`config.mk`:
```
export PLATFORM = asap7
export DESIGN_NAME = data_mem_responder_flat
export DESIGN_NICKNAME = d
export VERILOG_FILES = /design/src/rtl/data_mem_responder_pkg.sv /design/src/rtl/data_mem_responder_if.sv /design/src/rtl/data_mem_responder_lane_align.sv /design/src/rtl/data_mem_responder.sv /design/src/flat_wrapper.sv
export SDC_FILE = /design/constraint.sdc
export NUM_CORES = 1
export LEC_CHECK = 0
export BUFFER_PORTS_ARGS = -buffer_cell BUFx2_ASAP7_75t_R
export CORE_ASPECT_RATIO = 0.9
export CORE_MARGIN = 1.5
export CORE_UTILIZATION = 45
export CORNER = BC
export DETAILED_ROUTE_END_ITERATION = 10
export MAX_ROUTING_LAYER = M5
export PLACE_DENSITY = 0.75
export SLEW_MARGIN = 20
export SYNTH_ARGS = -nofsm -noshare
export SYNTH_HDL_FRONTEND = slang
export SYNTH_HIERARCHICAL = 1
export SYNTH_MINIMUM_KEEP_SIZE = 0
export SYNTH_SLANG_ARGS = --single-unit
```
`constraint.sdc`:
```
# times in ps, capacitances in fF
create_clock -name clk -period 330 [get_ports clk]
set_input_delay 66 -clock clk [delete_from_list [all_inputs] [get_ports clk]]
set_output_delay 66 -clock clk [all_outputs]
set_load 2 [all_outputs]
```
`src/rtl/data_mem_responder_pkg.sv`:
```
// -----------------------------------------------------------------------------
// CoreConfig: definitions shared by the execute stage and the data memory
// responder.
//   mem_state_e : responder FSM states (IDLE, LOAD_WAIT)
//   MEM_BYTE/MEM_HALF/MEM_WORD : access width encoding on ram_*_width
//   lane_mask()     : right-justified data mask for an access width
//   is_misaligned() : alignment rule for a width/byte-offset pair
// -----------------------------------------------------------------------------
package CoreConfig;

  typedef enum logic {
    IDLE      = 1'b0,
    LOAD_WAIT = 1'b1
  } mem_state_e;

  localparam logic [1:0] MEM_BYTE = 2'b00;
  localparam logic [1:0] MEM_HALF = 2'b01;
  localparam logic [1:0] MEM_WORD = 2'b10;

  // Mask applied to right-justified load data; the reserved width yields 0.
  function automatic logic [31:0] lane_mask(input logic [1:0] width);
    case (width)
      MEM_BYTE: return 32'h0000_00FF;
      MEM_HALF: return 32'h0000_FFFF;
      MEM_WORD: return 32'hFFFF_FFFF;
      default:  return 32'h0000_0000;
    endcase
  endfunction

  // Halfwords need an even offset, words offset 0; width 2'b11 is never legal.
  function automatic logic is_misaligned(input logic [1:0] width,
                                         input logic [1:0] offset);
    case (width)
      MEM_BYTE: return 1'b0;
      MEM_HALF: return offset[0];
      MEM_WORD: return (offset != 2'b00);
      default:  return 1'b1;
    endcase
  endfunction

endpackage

```
`src/rtl/data_mem_responder_if.sv`:
```
// -----------------------------------------------------------------------------
// data_mem_if: execute-stage request/response signals plus the SRAM port of
// the data memory responder.
//   modport master : execute stage and SRAM side (drives requests, sram_rdata)
//   modport slave  : the responder (drives load data, stall, fault, SRAM strobes)
// -----------------------------------------------------------------------------
interface data_mem_if #(
  parameter int ADDR_W = 10
);

  logic              ram_load_en;
  logic              ram_store_en;
  logic [31:0]       ram_load_addr;
  logic [31:0]       ram_store_addr;
  logic [31:0]       ram_store_data;
  logic [1:0]        ram_store_width;
  logic [1:0]        ram_load_width;
  logic [31:0]       ram_load_data;
  logic              mem_stall;
  logic              access_fault;
  logic              sram_en;
  logic [3:0]        sram_we;
  logic [ADDR_W-1:0] sram_addr;
  logic [31:0]       sram_wdata;
  logic [31:0]       sram_rdata;

  modport master (
    output ram_load_en, ram_store_en, ram_load_addr, ram_store_addr,
           ram_store_data, ram_store_width, ram_load_width, sram_rdata,
    input  ram_load_data, mem_stall, access_fault,
           sram_en, sram_we, sram_addr, sram_wdata
  );

  modport slave (
    input  ram_load_en, ram_store_en, ram_load_addr, ram_store_addr,
           ram_store_data, ram_store_width, ram_load_width, sram_rdata,
    output ram_load_data, mem_stall, access_fault,
           sram_en, sram_we, sram_addr, sram_wdata
  );

endinterface

```
`src/rtl/data_mem_responder_lane_align.sv`:
```
// -----------------------------------------------------------------------------
// mem_lane_align: combinational lane steering for the data memory.
//   Write path: wr_off_i/wr_width_i/wr_data_i -> byte enables wr_be_o and
//               lane-replicated write data wr_lanes_o.
//   Read path : rd_off_i/rd_width_i/rd_data_i -> right-justified, width-masked
//               load data rd_data_o.
// -----------------------------------------------------------------------------
module mem_lane_align
  import CoreConfig::*;
(
  input  logic [1:0]  wr_off_i,
  input  logic [1:0]  wr_width_i,
  input  logic [31:0] wr_data_i,
  output logic [3:0]  wr_be_o,
  output logic [31:0] wr_lanes_o,
  input  logic [1:0]  rd_off_i,
  input  logic [1:0]  rd_width_i,
  input  logic [31:0] rd_data_i,
  output logic [31:0] rd_data_o
);

  always_comb begin
    // NOTE: every output of a combinational block gets a default first, so no
    // path through the case can leave it unassigned and infer a latch.
    wr_be_o    = 4'b0000;
    wr_lanes_o = 32'h0000_0000;
    case (wr_width_i)
      MEM_BYTE: begin
        wr_be_o    = 4'b0001 << wr_off_i;
        wr_lanes_o = {4{wr_data_i[7:0]}};
      end
      MEM_HALF: begin
        wr_be_o    = 4'b0011 << wr_off_i;
        wr_lanes_o = {2{wr_data_i[15:0]}};
      end
      MEM_WORD: begin
        wr_be_o    = 4'b1111;
        wr_lanes_o = wr_data_i;
      end
      default: ;
    endcase
  end

  assign rd_data_o = (rd_data_i >> {rd_off_i, 3'b000}) & lane_mask(rd_width_i);

endmodule

```
`src/rtl/data_mem_responder.sv`:
```
// -----------------------------------------------------------------------------
// data_mem_responder: serves execute-stage loads/stores from a single-port
// synchronous SRAM mapped at a 2^(ADDR_W+2)-byte window starting at BASE_ADDR.
//   clk, rst_n : clock and asynchronous active-low reset
//   bus        : data_mem_if.slave (request/response and SRAM signals)
// Stores complete in the request cycle. Loads stall one cycle and return data
// in LOAD_WAIT; the returned value is held until the next load completes.
// Misaligned or out-of-window requests pulse access_fault and never reach the
// SRAM. With load and store together the store goes first under stall.
// -----------------------------------------------------------------------------
module data_mem_responder #(
  parameter int          ADDR_W    = 10,
  parameter logic [31:0] BASE_ADDR = 32'h0000_1000
) (
  input logic     clk,
  input logic     rst_n,
  data_mem_if.slave bus
);

  import CoreConfig::*;

  mem_state_e  state_q;
  logic [1:0]  off_q;
  logic [1:0]  width_q;
  logic [31:0] hold_q;
  logic        store_done_q;  // store half of a combined request already served

  logic        st_ok, ld_ok;
  logic        idle, store_phase, load_phase, store_go, load_go;
  logic [3:0]  wr_be;
  logic [31:0] wr_lanes;
  logic [31:0] rd_value;

  assign st_ok = (bus.ram_store_addr[31:ADDR_W+2] == BASE_ADDR[31:ADDR_W+2]) &&
                 !is_misaligned(bus.ram_store_width, bus.ram_store_addr[1:0]);
  assign ld_ok = (bus.ram_load_addr[31:ADDR_W+2] == BASE_ADDR[31:ADDR_W+2]) &&
                 !is_misaligned(bus.ram_load_width, bus.ram_load_addr[1:0]);

  // The request decode is qualified by rst_n so the combinational SRAM strobes,
  // stall and fault stay low for the whole reset, even with requests present.
  assign idle = rst_n && (state_q == IDLE);

  // A combined request is split: the store is served first, and on the next
  // cycle (store_done_q set, core still holding both) only the load proceeds.
  assign store_phase = idle && bus.ram_store_en && !(store_done_q && bus.ram_load_en);
  assign load_phase  = idle && bus.ram_load_en && !store_phase;
  assign store_go    = store_phase && st_ok;
  assign load_go     = load_phase && ld_ok;

  mem_lane_align u_lane_align (
    .wr_off_i   (bus.ram_store_addr[1:0]),
    .wr_width_i (bus.ram_store_width),
    .wr_data_i  (bus.ram_store_data),
    .wr_be_o    (wr_be),
    .wr_lanes_o (wr_lanes),
    .rd_off_i   (off_q),
    .rd_width_i (width_q),
    .rd_data_i  (bus.sram_rdata),
    .rd_data_o  (rd_value)
  );

  always_comb begin
    bus.sram_en    = 1'b0;
    bus.sram_we    = 4'b0000;
    bus.sram_addr  = '0;
    bus.sram_wdata = 32'h0000_0000;
    if (store_go) begin
      bus.sram_en    = 1'b1;
      bus.sram_we    = wr_be;
      bus.sram_addr  = bus.ram_store_addr[ADDR_W+1:2];
      bus.sram_wdata = wr_lanes;
    end else if (load_go) begin
      bus.sram_en    = 1'b1;
      bus.sram_addr  = bus.ram_load_addr[ADDR_W+1:2];
    end
  end

  assign bus.mem_stall     = (store_phase && bus.ram_load_en) || load_go;
  assign bus.access_fault  = (store_phase && !st_ok) || (load_phase && !ld_ok);
  assign bus.ram_load_data = (state_q == LOAD_WAIT) ? rd_value : hold_q;

  always_ff @(posedge clk or negedge rst_n) begin
    if (!rst_n) begin
      state_q      <= IDLE;
      off_q        <= 2'b00;
      width_q      <= MEM_BYTE;
      hold_q       <= 32'h0000_0000;
      store_done_q <= 1'b0;
    end else begin
      // NOTE: sequential state uses non-blocking assignments so every register
      // samples pre-edge values regardless of statement order.
      store_done_q <= store_phase && bus.ram_load_en;
      case (state_q)
        IDLE: begin
          if (load_go) begin
            off_q   <= bus.ram_load_addr[1:0];
            width_q <= bus.ram_load_width;
            state_q <= LOAD_WAIT;
          end else if (load_phase) begin
            hold_q  <= 32'h0000_0000;  // faulting load returns zero
          end
        end
        LOAD_WAIT: begin
          hold_q  <= rd_value;
          state_q <= IDLE;
        end
      endcase
    end
  end

endmodule

```
`src/flat_wrapper.sv`:
```
// flat-port wrapper written by rule: the top's interface ports become plain ports
module data_mem_responder_flat import CoreConfig::*;
#(
  parameter int          ADDR_W    = 10,
  parameter logic [31:0] BASE_ADDR = 32'h0000_1000
)
  (clk, rst_n, bus_ram_load_en, bus_ram_store_en, bus_ram_load_addr, bus_ram_store_addr, bus_ram_store_data, bus_ram_store_width, bus_ram_load_width, bus_sram_rdata, bus_ram_load_data, bus_mem_stall, bus_access_fault, bus_sram_en, bus_sram_we, bus_sram_addr, bus_sram_wdata);
  data_mem_if #(.ADDR_W(ADDR_W)) bus_i ();
  input logic clk;
  input logic rst_n;
  input wire logic [$bits(bus_i.ram_load_en)-1:0] bus_ram_load_en;
  input wire logic [$bits(bus_i.ram_store_en)-1:0] bus_ram_store_en;
  input wire logic [$bits(bus_i.ram_load_addr)-1:0] bus_ram_load_addr;
  input wire logic [$bits(bus_i.ram_store_addr)-1:0] bus_ram_store_addr;
  input wire logic [$bits(bus_i.ram_store_data)-1:0] bus_ram_store_data;
  input wire logic [$bits(bus_i.ram_store_width)-1:0] bus_ram_store_width;
  input wire logic [$bits(bus_i.ram_load_width)-1:0] bus_ram_load_width;
  input wire logic [$bits(bus_i.sram_rdata)-1:0] bus_sram_rdata;
  output wire logic [$bits(bus_i.ram_load_data)-1:0] bus_ram_load_data;
  output wire logic [$bits(bus_i.mem_stall)-1:0] bus_mem_stall;
  output wire logic [$bits(bus_i.access_fault)-1:0] bus_access_fault;
  output wire logic [$bits(bus_i.sram_en)-1:0] bus_sram_en;
  output wire logic [$bits(bus_i.sram_we)-1:0] bus_sram_we;
  output wire logic [$bits(bus_i.sram_addr)-1:0] bus_sram_addr;
  output wire logic [$bits(bus_i.sram_wdata)-1:0] bus_sram_wdata;
  assign bus_i.ram_load_en = bus_ram_load_en;
  assign bus_i.ram_store_en = bus_ram_store_en;
  assign bus_i.ram_load_addr = bus_ram_load_addr;
  assign bus_i.ram_store_addr = bus_ram_store_addr;
  assign bus_i.ram_store_data = bus_ram_store_data;
  assign bus_i.ram_store_width = bus_ram_store_width;
  assign bus_i.ram_load_width = bus_ram_load_width;
  assign bus_i.sram_rdata = bus_sram_rdata;
  assign bus_ram_load_data = bus_i.ram_load_data;
  assign bus_mem_stall = bus_i.mem_stall;
  assign bus_access_fault = bus_i.access_fault;
  assign bus_sram_en = bus_i.sram_en;
  assign bus_sram_we = bus_i.sram_we;
  assign bus_sram_addr = bus_i.sram_addr;
  assign bus_sram_wdata = bus_i.sram_wdata;
  data_mem_responder #(.ADDR_W(ADDR_W), .BASE_ADDR(BASE_ADDR)) u_core (.clk(clk), .rst_n(rst_n), .bus(bus_i));
endmodule
```
==> out/summary.json, run 1 <==
{
  "power": {
    "power-per-cell-area_nw_per_um2": 4440,
    "cellLeakagePower_nw": 47.4,
    "netSwitchingFraction": 0.325,
    "ir_worst_vdd_v": 0.00205,
    "switchingPower_mw": 0.108,
    "internal-power_mw": 0.225,
    "power_frac_seq": 0.283,
    "p_total_mw": 0.333,
    "clock_power_share": 0.396,
    "power.share.combinational": 0.322
  },
  "placed_design": {
    "place_congestion": 0.665,
    "hpwl_um": 1420,
    "post-place-ws_ps": 38.1,
    "buffer_ports.inserted": 216
  },
  "routing": {
    "routed_wl_per_cell_um": 2.19,
    "dr.pass1.iters": 4,
    "drc": 0,
    "routed_wl_um": 1680,
    "drtIter0Drc": 85,
    "route.antenna.remaining_nets": 0,
    "via_per_inst": 6.84,
    "vias": 5245
  },
  "global_routing": {
    "maximum_number_of_pins_on_one_net_before_global_route_repair": 33,
    "globalRoute.totalOverflow": 0,
    "wire_length_of_the_first_global_routing_pass_um": 2610,
    "grt_pass1_vias": 5220,
    "total_global_routing_track_utilization": 0.128
  },
  "cts": {
    "tritoncts.num_buffers": 5,
    "clk_root_buffer_cell": "BUFx4",
    "cts_resized": 0,
    "cts_tree": "built",
    "cts_htree_levels": 2,
    "clkSinkCount": 38,
    "cts_max_path_bufs": 2,
    "cts.repair_timing.setup_buffer_count": 0,
    "clkLatencyLatePin_ps": 41,
    "clk_pin_slew_ps": 18,
    "post_cts_hold_buffer_count": 0
  },
  "worst_setup_path": {
    "cpLargestDelayFamily": "simple AND/OR/NAND/NOR gates",
    "cp_launch_type": "flop",
    "worst_ep_required_time_ps": 264,
    "worst-path-buf-inv": 2,
    "crit_path_capture_type": "output pin",
    "setup.worst_path.class": "flop to output pin",
    "worst-endpoint-arrival_ps": 249,
    "slowest_stage_cell_cp": "DFFASRHQNx1",
    "critical_path.max_stage_delay_ps": 65,
    "crit_fanout": 30,
    "ordered_cell_list_for_the_critical_path": "AND3x1, OA21x2, AND5x2, BUFx6f, AND2x4, BUFx2"
  },
  "finish": {
    "antenna_cells_inserted": 0,
    "area_delta_synth_final_pct": 30.9,
    "n_fill_cell": 719,
    "layout.cells.most_common": "BUFx2",
    "post_route_cells_drive_above_1_share": 0.597,
    "commonest_non_fill_non_tap_cells_in_the_layout": "BUFx2 (217), AND2x2 (75), AO21x1 (51)",
    "final_nets": 824
  },
  "sta": {
    "fmax_mhz": 3170,
    "finalHoldViolCount": 0,
    "finalSetupViolations": 0,
    "min_period_over_period": 0.955,
    "final_period_minus_worst_setup_slack_ps": 315,
    "timing.max_slew.rel_slack": 0.652,
    "finalSetupTns_ps": 0,
    "fin_skew_ps": 1.58,
    "worstMarginPinSlew_ps": 112,
    "fin_ws_ps": 14.9,
    "rsz_0062_raised_after_global_routing": "false",
    "slew_viol_final": 0
  },
  "worst_hold_path": {
    "min_path_type": "primary input to async pin"
  },
  "die": {
    "die_h_um": 13.7,
    "floorplan.io_pins": 217,
    "fp.dieArea_um2": 204,
    "design.core.area_um2": 125,
    "initial_utilization": 0.460,
    "row_cnt": 39,
    "die_width_um": 14.9
  },
  "logic_synthesis": {
    "yosys_most_used_dff": "DFFASRHQNx1",
    "synth.yosys.seq_area_share": 0.252,
    "synth_cell_type_count": 34,
    "syn-cell-area_um2": 57.2,
    "synthesis.yosys.warnings": 34,
    "gate_count_after_technology_mapping": 450,
    "avgSynthCellArea_um2": 0.127,
    "synthArstFlopShare": 1.00,
    "synth_seq_cells": 38
  },
  "run_status": {
    "outcome": "finished clean"
  },
  "run": {
    "timing.max_cap.violations": 0
  }
}
[kinds of logic after synthesis]
group / share of synthesized area
AOI/OAI and AO/OA: 0.337
and+or+nand+nor: 0.320
buffers and inverters: 0.0874
DFF: 0.252
xor gates and xnor gates: 0.00280
other: 0.000764
[through the flow]
step / hold slack, ps / utilization / instances / instance area (µm²)
global placement: 47.4 / 0.594 / 759 / 74.0
finish: 36.2 / 0.602 / 767 / 75.0
CTS: 37.0 / 0.602 / 767 / 75.0
detailed placement: 47.8 / 0.594 / 759 / 74.0
global route: 36.1 / 0.602 / 767 / 75.0
floorplan: 43.2 / - / 487 / 58.9
[synth_stat cells (10+ instances only)]
cell type | instances | area share
AO32x1 | 10 | 0.020
AO22x2 | 10 | 0.025
INVx1 | 19 | 0.015
DFFASRHQNx1 | 38 | 0.25
OAI21x1 | 30 | 0.061
OA21x2 | 43 | 0.077
AO21x1 | 51 | 0.078
AND2x4 | 30 | 0.076
OR4x1 | 10 | 0.018
AO22x1 | 23 | 0.053
NAND2x1 | 36 | 0.055
AND2x2 | 75 | 0.11
BUFx2 | 13 | 0.017
[routing by layer]
metal | vias to the layer above | GRT usage | routed length, µm
M1 | 2035 | - | -
M2 | 2643 | 0.203 | 591
M3 | 416 | 0.172 | 713
M4 | 151 | 0.0436 | 189
M5 | 0 | 0.0674 | 187
M6 | 0 | - | 0
M7 | - | - | 0
[power groups by stage]
stage	sequential, mW	clock, mW	combinational (mW)
final	0.0940	0.132	0.107
after floorplan	0.0968	0	0.0568
after global placement	0.0968	0	0.105
after detailed placement	0.0969	0	0.107
after CTS	0.0941	0.133	0.107
after global routing	0.0939	0.139	0.113
[state kept, by name, summed over array words and instances, names as in the netlist]
signal and cells:
u_core/hold_q 32, u_core/off_q 2, u_core/width_q 2, u_core/state_q 1, u_core/store_done_q 1
[final timing paths]
kind | from | endpoint | slack [ps] | cells after the start
setup / recovery | u_core/state_q | bus_sram_wdata[28] | 15 | 6
hold / removal | rst_n | u_core/hold_q[18] | 36 | 2
setup reg to reg | u_core/state_q | u_core/hold_q[7] | 103 | 4
hold reg to reg | u_core/hold_q[22] | u_core/hold_q[22] | 48 | 2
max in group asynchronous | rst_n | u_core/hold_q[13] | 273 | 2
min in group clk | bus_ram_load_en | u_core/store_done_q | 38 | 2
[worst reg2reg max path, delay by kind of cell (launching register included)]
family	cells	stage delay, ps
and+or+nand+nor	2	78
DFF	1	65
buffers and inverters	1	47
AOI/OAI and AO/OA	1	24
[cell type report]
type	instances	area [µm²]	area share
multi-input combinational	357	37.8	0.504
clock buffer	8	0.991	0.0132
tie	38	1.66	0.0222
timing repair buffer	226	16.7	0.223
tap	78	2.27	0.0303
sequential	38	14.4	0.192
inverter	22	1.15	0.0154
No activity file was read; power rests on OpenSTA's default activity.
==> run 2, diff against run 1 <==
Settings changed: BUFFER_PORTS_ARGS -buffer_cell BUFx2_ASAP7_75t_R to not set, DONT_BUFFER_PORTS set to 1, PLACE_DENSITY 0.75 to 0.59.
==> run 2 against run 1 <==
First-iteration DRC count increased by 12%. Wire length decreased by 9.6%. Clock skew increased by 0.85 ps. Critical path type unchanged. Highest routed layer unchanged. Register-to-register slack improved by 15 ps. Largest power group unchanged. Via count decreased by 17%. Sequential power about the same. Maximum frequency increased by 5.9%.
==> out/summary.json, run 2 (synthesis gave the netlist of run 1 again) <==
{
  "sta": {
    "finalSetupViolations": 0,
    "finalSetupTns_ps": 0,
    "finalHoldViolCount": 0,
    "min_period_over_period": 0.901,
    "fin_worst_hold_slack_ps": 2.44,
    "fmax_mhz": 3360,
    "final_period_minus_worst_setup_slack_ps": 297,
    "slew_viol_final": 0,
    "worstMarginPinSlew_ps": 95.2,
    "fin_ws_ps": 32.6,
    "timing.max_slew.rel_slack": 0.702,
    "fin_skew_ps": 2.44,
    "rsz_0062_raised_after_global_routing": "false"
  },
  "global_routing": {
    "global_route_track_usage_on_m3": 0.136,
    "grt_pass1_vias": 4053,
    "total_global_routing_track_utilization": 0.112,
    "grt.m2_usage": 0.186,
    "maximum_number_of_pins_on_one_net_before_global_route_repair": 41,
    "gr-usage-m4": 0.0421,
    "wire_length_of_the_first_global_routing_pass_um": 2260,
    "globalRoute.totalOverflow": 0,
    "gr-max-usage-layer": "M2"
  },
  "finish": {
    "largest_register_ff_count": 32,
    "layout_top_registers": "u_core/hold_q (32), u_core/off_q (2), u_core/width_q (2)",
    "post_route_cells_drive_above_1_share": 0.411,
    "layout.cells.most_common": "AND2x2",
    "commonest_non_fill_non_tap_cells_in_the_layout": "AND2x2 (75), AO21x1 (51), OA21x2 (43)",
    "antenna_cells_inserted": 0,
    "n_fill_cell": 676,
    "largest-register": "u_core/hold_q",
    "stdcell_area_um2": 59.0,
    "final-instance-count-excl-fill": 550,
    "layout.core_utilization": 0.474,
    "area_delta_synth_final_pct": 3.08,
    "final_nets": 607
  },
  "routing": {
    "dr.pass1.iters": 4,
    "route.layer.m2.wl_um": 544,
    "drtIter0Drc": 95,
    "m4_wirelength_from_detailed_routing_um": 179,
    "routed_wl_um": 1520,
    "drc": 0,
    "routed_wl_per_cell_um": 2.76,
    "route.antenna.remaining_nets": 0,
    "via_per_inst": 7.89,
    "m3_length_um": 575,
    "vias": 4340
  },
  "cts": {
    "cts_htree_levels": 2,
    "clkLatencyLatePin_ps": 43,
    "tritoncts.num_buffers": 5,
    "clk_root_buffer_cell": "BUFx4",
    "clkSinkCount": 38,
    "cts_max_path_bufs": 2,
    "cts_tree": "built",
    "clk_pin_slew_ps": 19,
    "cts_resized": 0,
    "post_cts_hold_buffer_count": 0,
    "cts.repair_timing.setup_buffer_count": 0
  },
  "die": {
    "die_h_um": 13.7,
    "fp.dieArea_um2": 204,
    "initial_utilization": 0.460,
    "die_width_um": 14.9,
    "design.core.area_um2": 125,
    "row_cnt": 39,
    "floorplan.io_pins": 217
  },
  "run": {
    "timing.max_cap.violations": 0
  },
  "power": {
    "ir_worst_vdd_v": 0.00172,
    "cellLeakagePower_nw": 36.1,
    "power-per-cell-area_nw_per_um2": 4380,
    "p_total_mw": 0.258
  },
  "worst_setup_path": {
    "worst-endpoint-arrival_ps": 231,
    "crit_path_capture_type": "output pin",
    "crit_fanout": 23,
    "cp_launch_type": "flop",
    "setup.worst_path.class": "flop to output pin",
    "worst_ep_required_time_ps": 264
  },
  "placed_design": {
    "hpwl_um": 1250,
    "post-place-ws_ps": 51.7,
    "placed_area_um2": 58.1,
    "buffer_ports.inserted": 0,
    "place_congestion": 0.603,
    "place.detailed.instances": 540
  },
  "run_status": {
    "outcome": "finished clean"
  },
  "worst_hold_path": {
    "min_path_type": "primary input to async pin"
  }
}
==> run 2: cell types whose count changed in the layout (fill, tap and decap cells not counted) <==
cell / before / now
BUFx2: 217 / 0
BUFx3: 9 / 6
BUFx6f: 1 / 3
INVx3: 1 / 3
BUFx12: 1 / 0
BUFx8: 1 / 0
INVx5: 0 / 1
==> run 2: final timing paths <==
path,slack [ps],from,cells after the start,endpoint
max,33,u_core/state_q,5,bus_sram_wdata[3]
min,2,rst_n,0,u_core/hold_q[21]
max reg2reg,119,u_core/off_q[1],7,u_core/hold_q[0]
min reg2reg,46,u_core/store_done_q,1,u_core/store_done_q
max in group asynchronous,313,rst_n,0,u_core/hold_q[10]
min in group clk,21,bus_ram_load_en,1,u_core/store_done_q
==> run 2: critical path, cell delays in order (launching register included) <==
cell and delay, ps:
DFFASRHQNx1 48, AND3x1 23, OA21x2 18, AND5x2 39, BUFx6f 28, AND2x2 23
==> run 2: routing by layer <==
layer | vias up | share of wire
M6 | 0 | 0
M3 | 362 | 0.38
M5 | 0 | 0.15
M7 | - | 0
M2 | 2230 | 0.36
M4 | 147 | 0.12
M1 | 1601 | -
==> run 2: area by class of cell <==
cell class | count | area (µm²) | area share
inverters | 22 | 1.15 | 0.0195
well taps | 78 | 2.27 | 0.0385
flip-flops and latches | 38 | 14.4 | 0.244
repair buffers | 9 | 0.962 | 0.0163
tie cells | 38 | 1.66 | 0.0282
clock inverters | 3 | 0.248 | 0.00420
multi-input cells | 357 | 37.8 | 0.640
clock buffers | 5 | 0.510 | 0.00865
==> run 2: power by group <==
part / internal [mW] / switching (mW)
clock: 0.0421 / 0.0653
combinational: 0.0284 / 0.0286
sequential: 0.0936 / 0.000235
total: 0.164 / 0.0941
==> run 3, diff against run 2 <==
Settings changed: CTS_BUF_LIST set to BUFx8_ASAP7_75t_R, GPL_ROUTABILITY_DRIVEN set to 0.
==> run 3 against run 2 <==
Worst setup slack worse by 14 ps. Highest routed layer unchanged. Clock-buffer cell count is the same. First-iteration DRC count is 2.1% higher.
==> out/summary.json, run 3 (synthesis gave the netlist of run 1 again) <==
{
  "worst_setup_path": {
    "worst-path-buf-inv": 1,
    "worst-endpoint-arrival_ps": 246,
    "critical_path.max_stage_delay_ps": 64,
    "ordered_cell_list_for_the_critical_path": "AND3x1, OA21x2, AND5x2, BUFx6f, AND2x2",
    "crit_path_capture_type": "output pin",
    "crit_fanout": 23,
    "crit-reg2reg-launch": "u_core/state_q",
    "crit_path_start": "u_core/state_q",
    "cp_launch_type": "flop",
    "cpLargestDelayFamily": "simple AND/OR/NAND/NOR gates",
    "slowest_stage_cell_cp": "DFFASRHQNx1",
    "setup.worst_path.class": "flop to output pin",
    "worst_ep_required_time_ps": 264
  },
  "finish": {
    "antenna_cells_inserted": 0,
    "area_delta_synth_final_pct": 3.41,
    "commonest_non_fill_non_tap_cells_in_the_layout": "AND2x2 (75), AO21x1 (51), OA21x2 (43)",
    "post_route_cells_drive_above_1_share": 0.409,
    "largest-register": "u_core/hold_q",
    "final_nets": 605,
    "final-seq-area_um2": 14.4,
    "stdcell_area_um2": 59.2,
    "n_fill_cell": 679,
    "largest_register_ff_count": 32,
    "multi_input_area_um2": 37.8,
    "layout_top_registers": "u_core/hold_q (32), u_core/off_q (2), u_core/width_q (2)",
    "layout.cells.most_common": "AND2x2",
    "layout.core_utilization": 0.475
  },
  "global_routing": {
    "globalRoute.totalOverflow": 0,
    "grt_pass1_vias": 4046,
    "total_global_routing_track_utilization": 0.112,
    "maximum_number_of_pins_on_one_net_before_global_route_repair": 41,
    "wire_length_of_the_first_global_routing_pass_um": 2260
  },
  "sta": {
    "worstMarginPinSlew_ps": 101,
    "min_period_over_period": 0.945,
    "timing.max_slew.rel_slack": 0.685,
    "fin_ws_ps": 18.2,
    "slew_viol_final": 0,
    "fin_skew_ps": 1.88,
    "fmax_mhz": 3210,
    "rsz_0062_raised_after_global_routing": "false",
    "finalHoldViolCount": 0,
    "finalSetupTns_ps": 0,
    "finalSetupViolations": 0,
    "final_period_minus_worst_setup_slack_ps": 312
  },
  "routing": {
    "drc": 0,
    "vias": 4365,
    "route.antenna.remaining_nets": 0,
    "drtIter0Drc": 97,
    "via_per_inst": 7.97,
    "dr.pass1.iters": 4,
    "routed_wl_um": 1530,
    "routed_wl_per_cell_um": 2.79
  },
  "die": {
    "floorplan.io_pins": 217,
    "fp.dieArea_um2": 204,
    "die_width_um": 14.9,
    "initial_utilization": 0.460,
    "design.core.area_um2": 125,
    "row_cnt": 39,
    "die_h_um": 13.7
  },
  "cts": {
    "clk_root_buffer_cell": "BUFx8",
    "clk_pin_slew_ps": 13,
    "clkLatencyLatePin_ps": 37,
    "cts_tree": "built",
    "clkSinkCount": 38,
    "cts_htree_levels": 2,
    "cts_resized": 0,
    "post_cts_hold_buffer_count": 0,
    "cts_max_path_bufs": 2,
    "tritoncts.num_buffers": 5,
    "cts.repair_timing.setup_buffer_count": 0
  },
  "power": {
    "ir_worst_vdd_v": 0.00211,
    "power-per-cell-area_nw_per_um2": 4970,
    "cellLeakagePower_nw": 36.1,
    "p_total_mw": 0.294
  },
  "placed_design": {
    "buffer_ports.inserted": 0,
    "placed_area_um2": 58.1,
    "hpwl_um": 1250,
    "post-place-ws_ps": 51.7
  },
  "run_status": {
    "outcome": "finished clean"
  },
  "worst_hold_path": {
    "min_path_type": "primary input to async pin"
  },
  "run": {
    "timing.max_cap.violations": 0
  }
}
## run 3: changes by cell type in the layout (fill, tap and decap cells not counted)
cell and change:
BUFx3 -2, BUFx8 +5, BUFx4 -5
## run 3: worst paths after layout
path / end / slack [ps] / cells past startpoint
max: bus_sram_wdata[3] / 18 / 5
min: u_core/hold_q[23] / 10 / 0
max reg2reg: u_core/hold_q[4] / 110 / 4
min reg2reg: u_core/store_done_q / 46 / 1
max in group asynchronous: u_core/hold_q[10] / 306 / 0
min in group clk: u_core/store_done_q / 28 / 1
## run 3: layout make-up
cell class                      count  share of cell area
Tie cell                           38              0.0281
Clock inverter                      3             0.00419
Timing Repair Buffer                7              0.0133
Sequential cell                    38               0.243
Inverter                           22              0.0195
Tap cell                           78              0.0384
Multi-Input combinational cell    357               0.638
Clock buffer                        5              0.0148
## run 3: routing by layer
layer | wire length (µm) | track usage | vias up | part of all wire
M6 | 0 | - | 0 | 0
M2 | 547 | 0.186 | 2240 | 0.36
M7 | 0 | - | - | 0
M3 | 576 | 0.136 | 379 | 0.38
M4 | 184 | 0.0421 | 149 | 0.12
M5 | 220 | 0.0672 | 0 | 0.14
M1 | - | - | 1597 | -
## run 3: report_power, final
group	leakage (nW)	switching, mW	internal [mW]
logic	31.4	0.0287	0.0284
clock network	0.940	0.0681	0.0742
registers	3.77	0.000236	0.0943
total	36.1	0.0971	0.197
## run 3: worst reg2reg max path, delay by kind of cell (launching register included)
kind / cells / stage delay (ps)
AND/OR/NAND/NOR: 2 / 73
flip-flops: 1 / 64
buffers and inverters: 1 / 39
AO/OA/AOI/OAI: 1 / 31
## run 3: through the flow
stage               hold slack (ps)  instances
finish                         9.58        548
global route                   7.92        548
CTS                            9.73        548
detailed placement             45.4        540
global placement               45.0        540
floorplan                      43.2        487
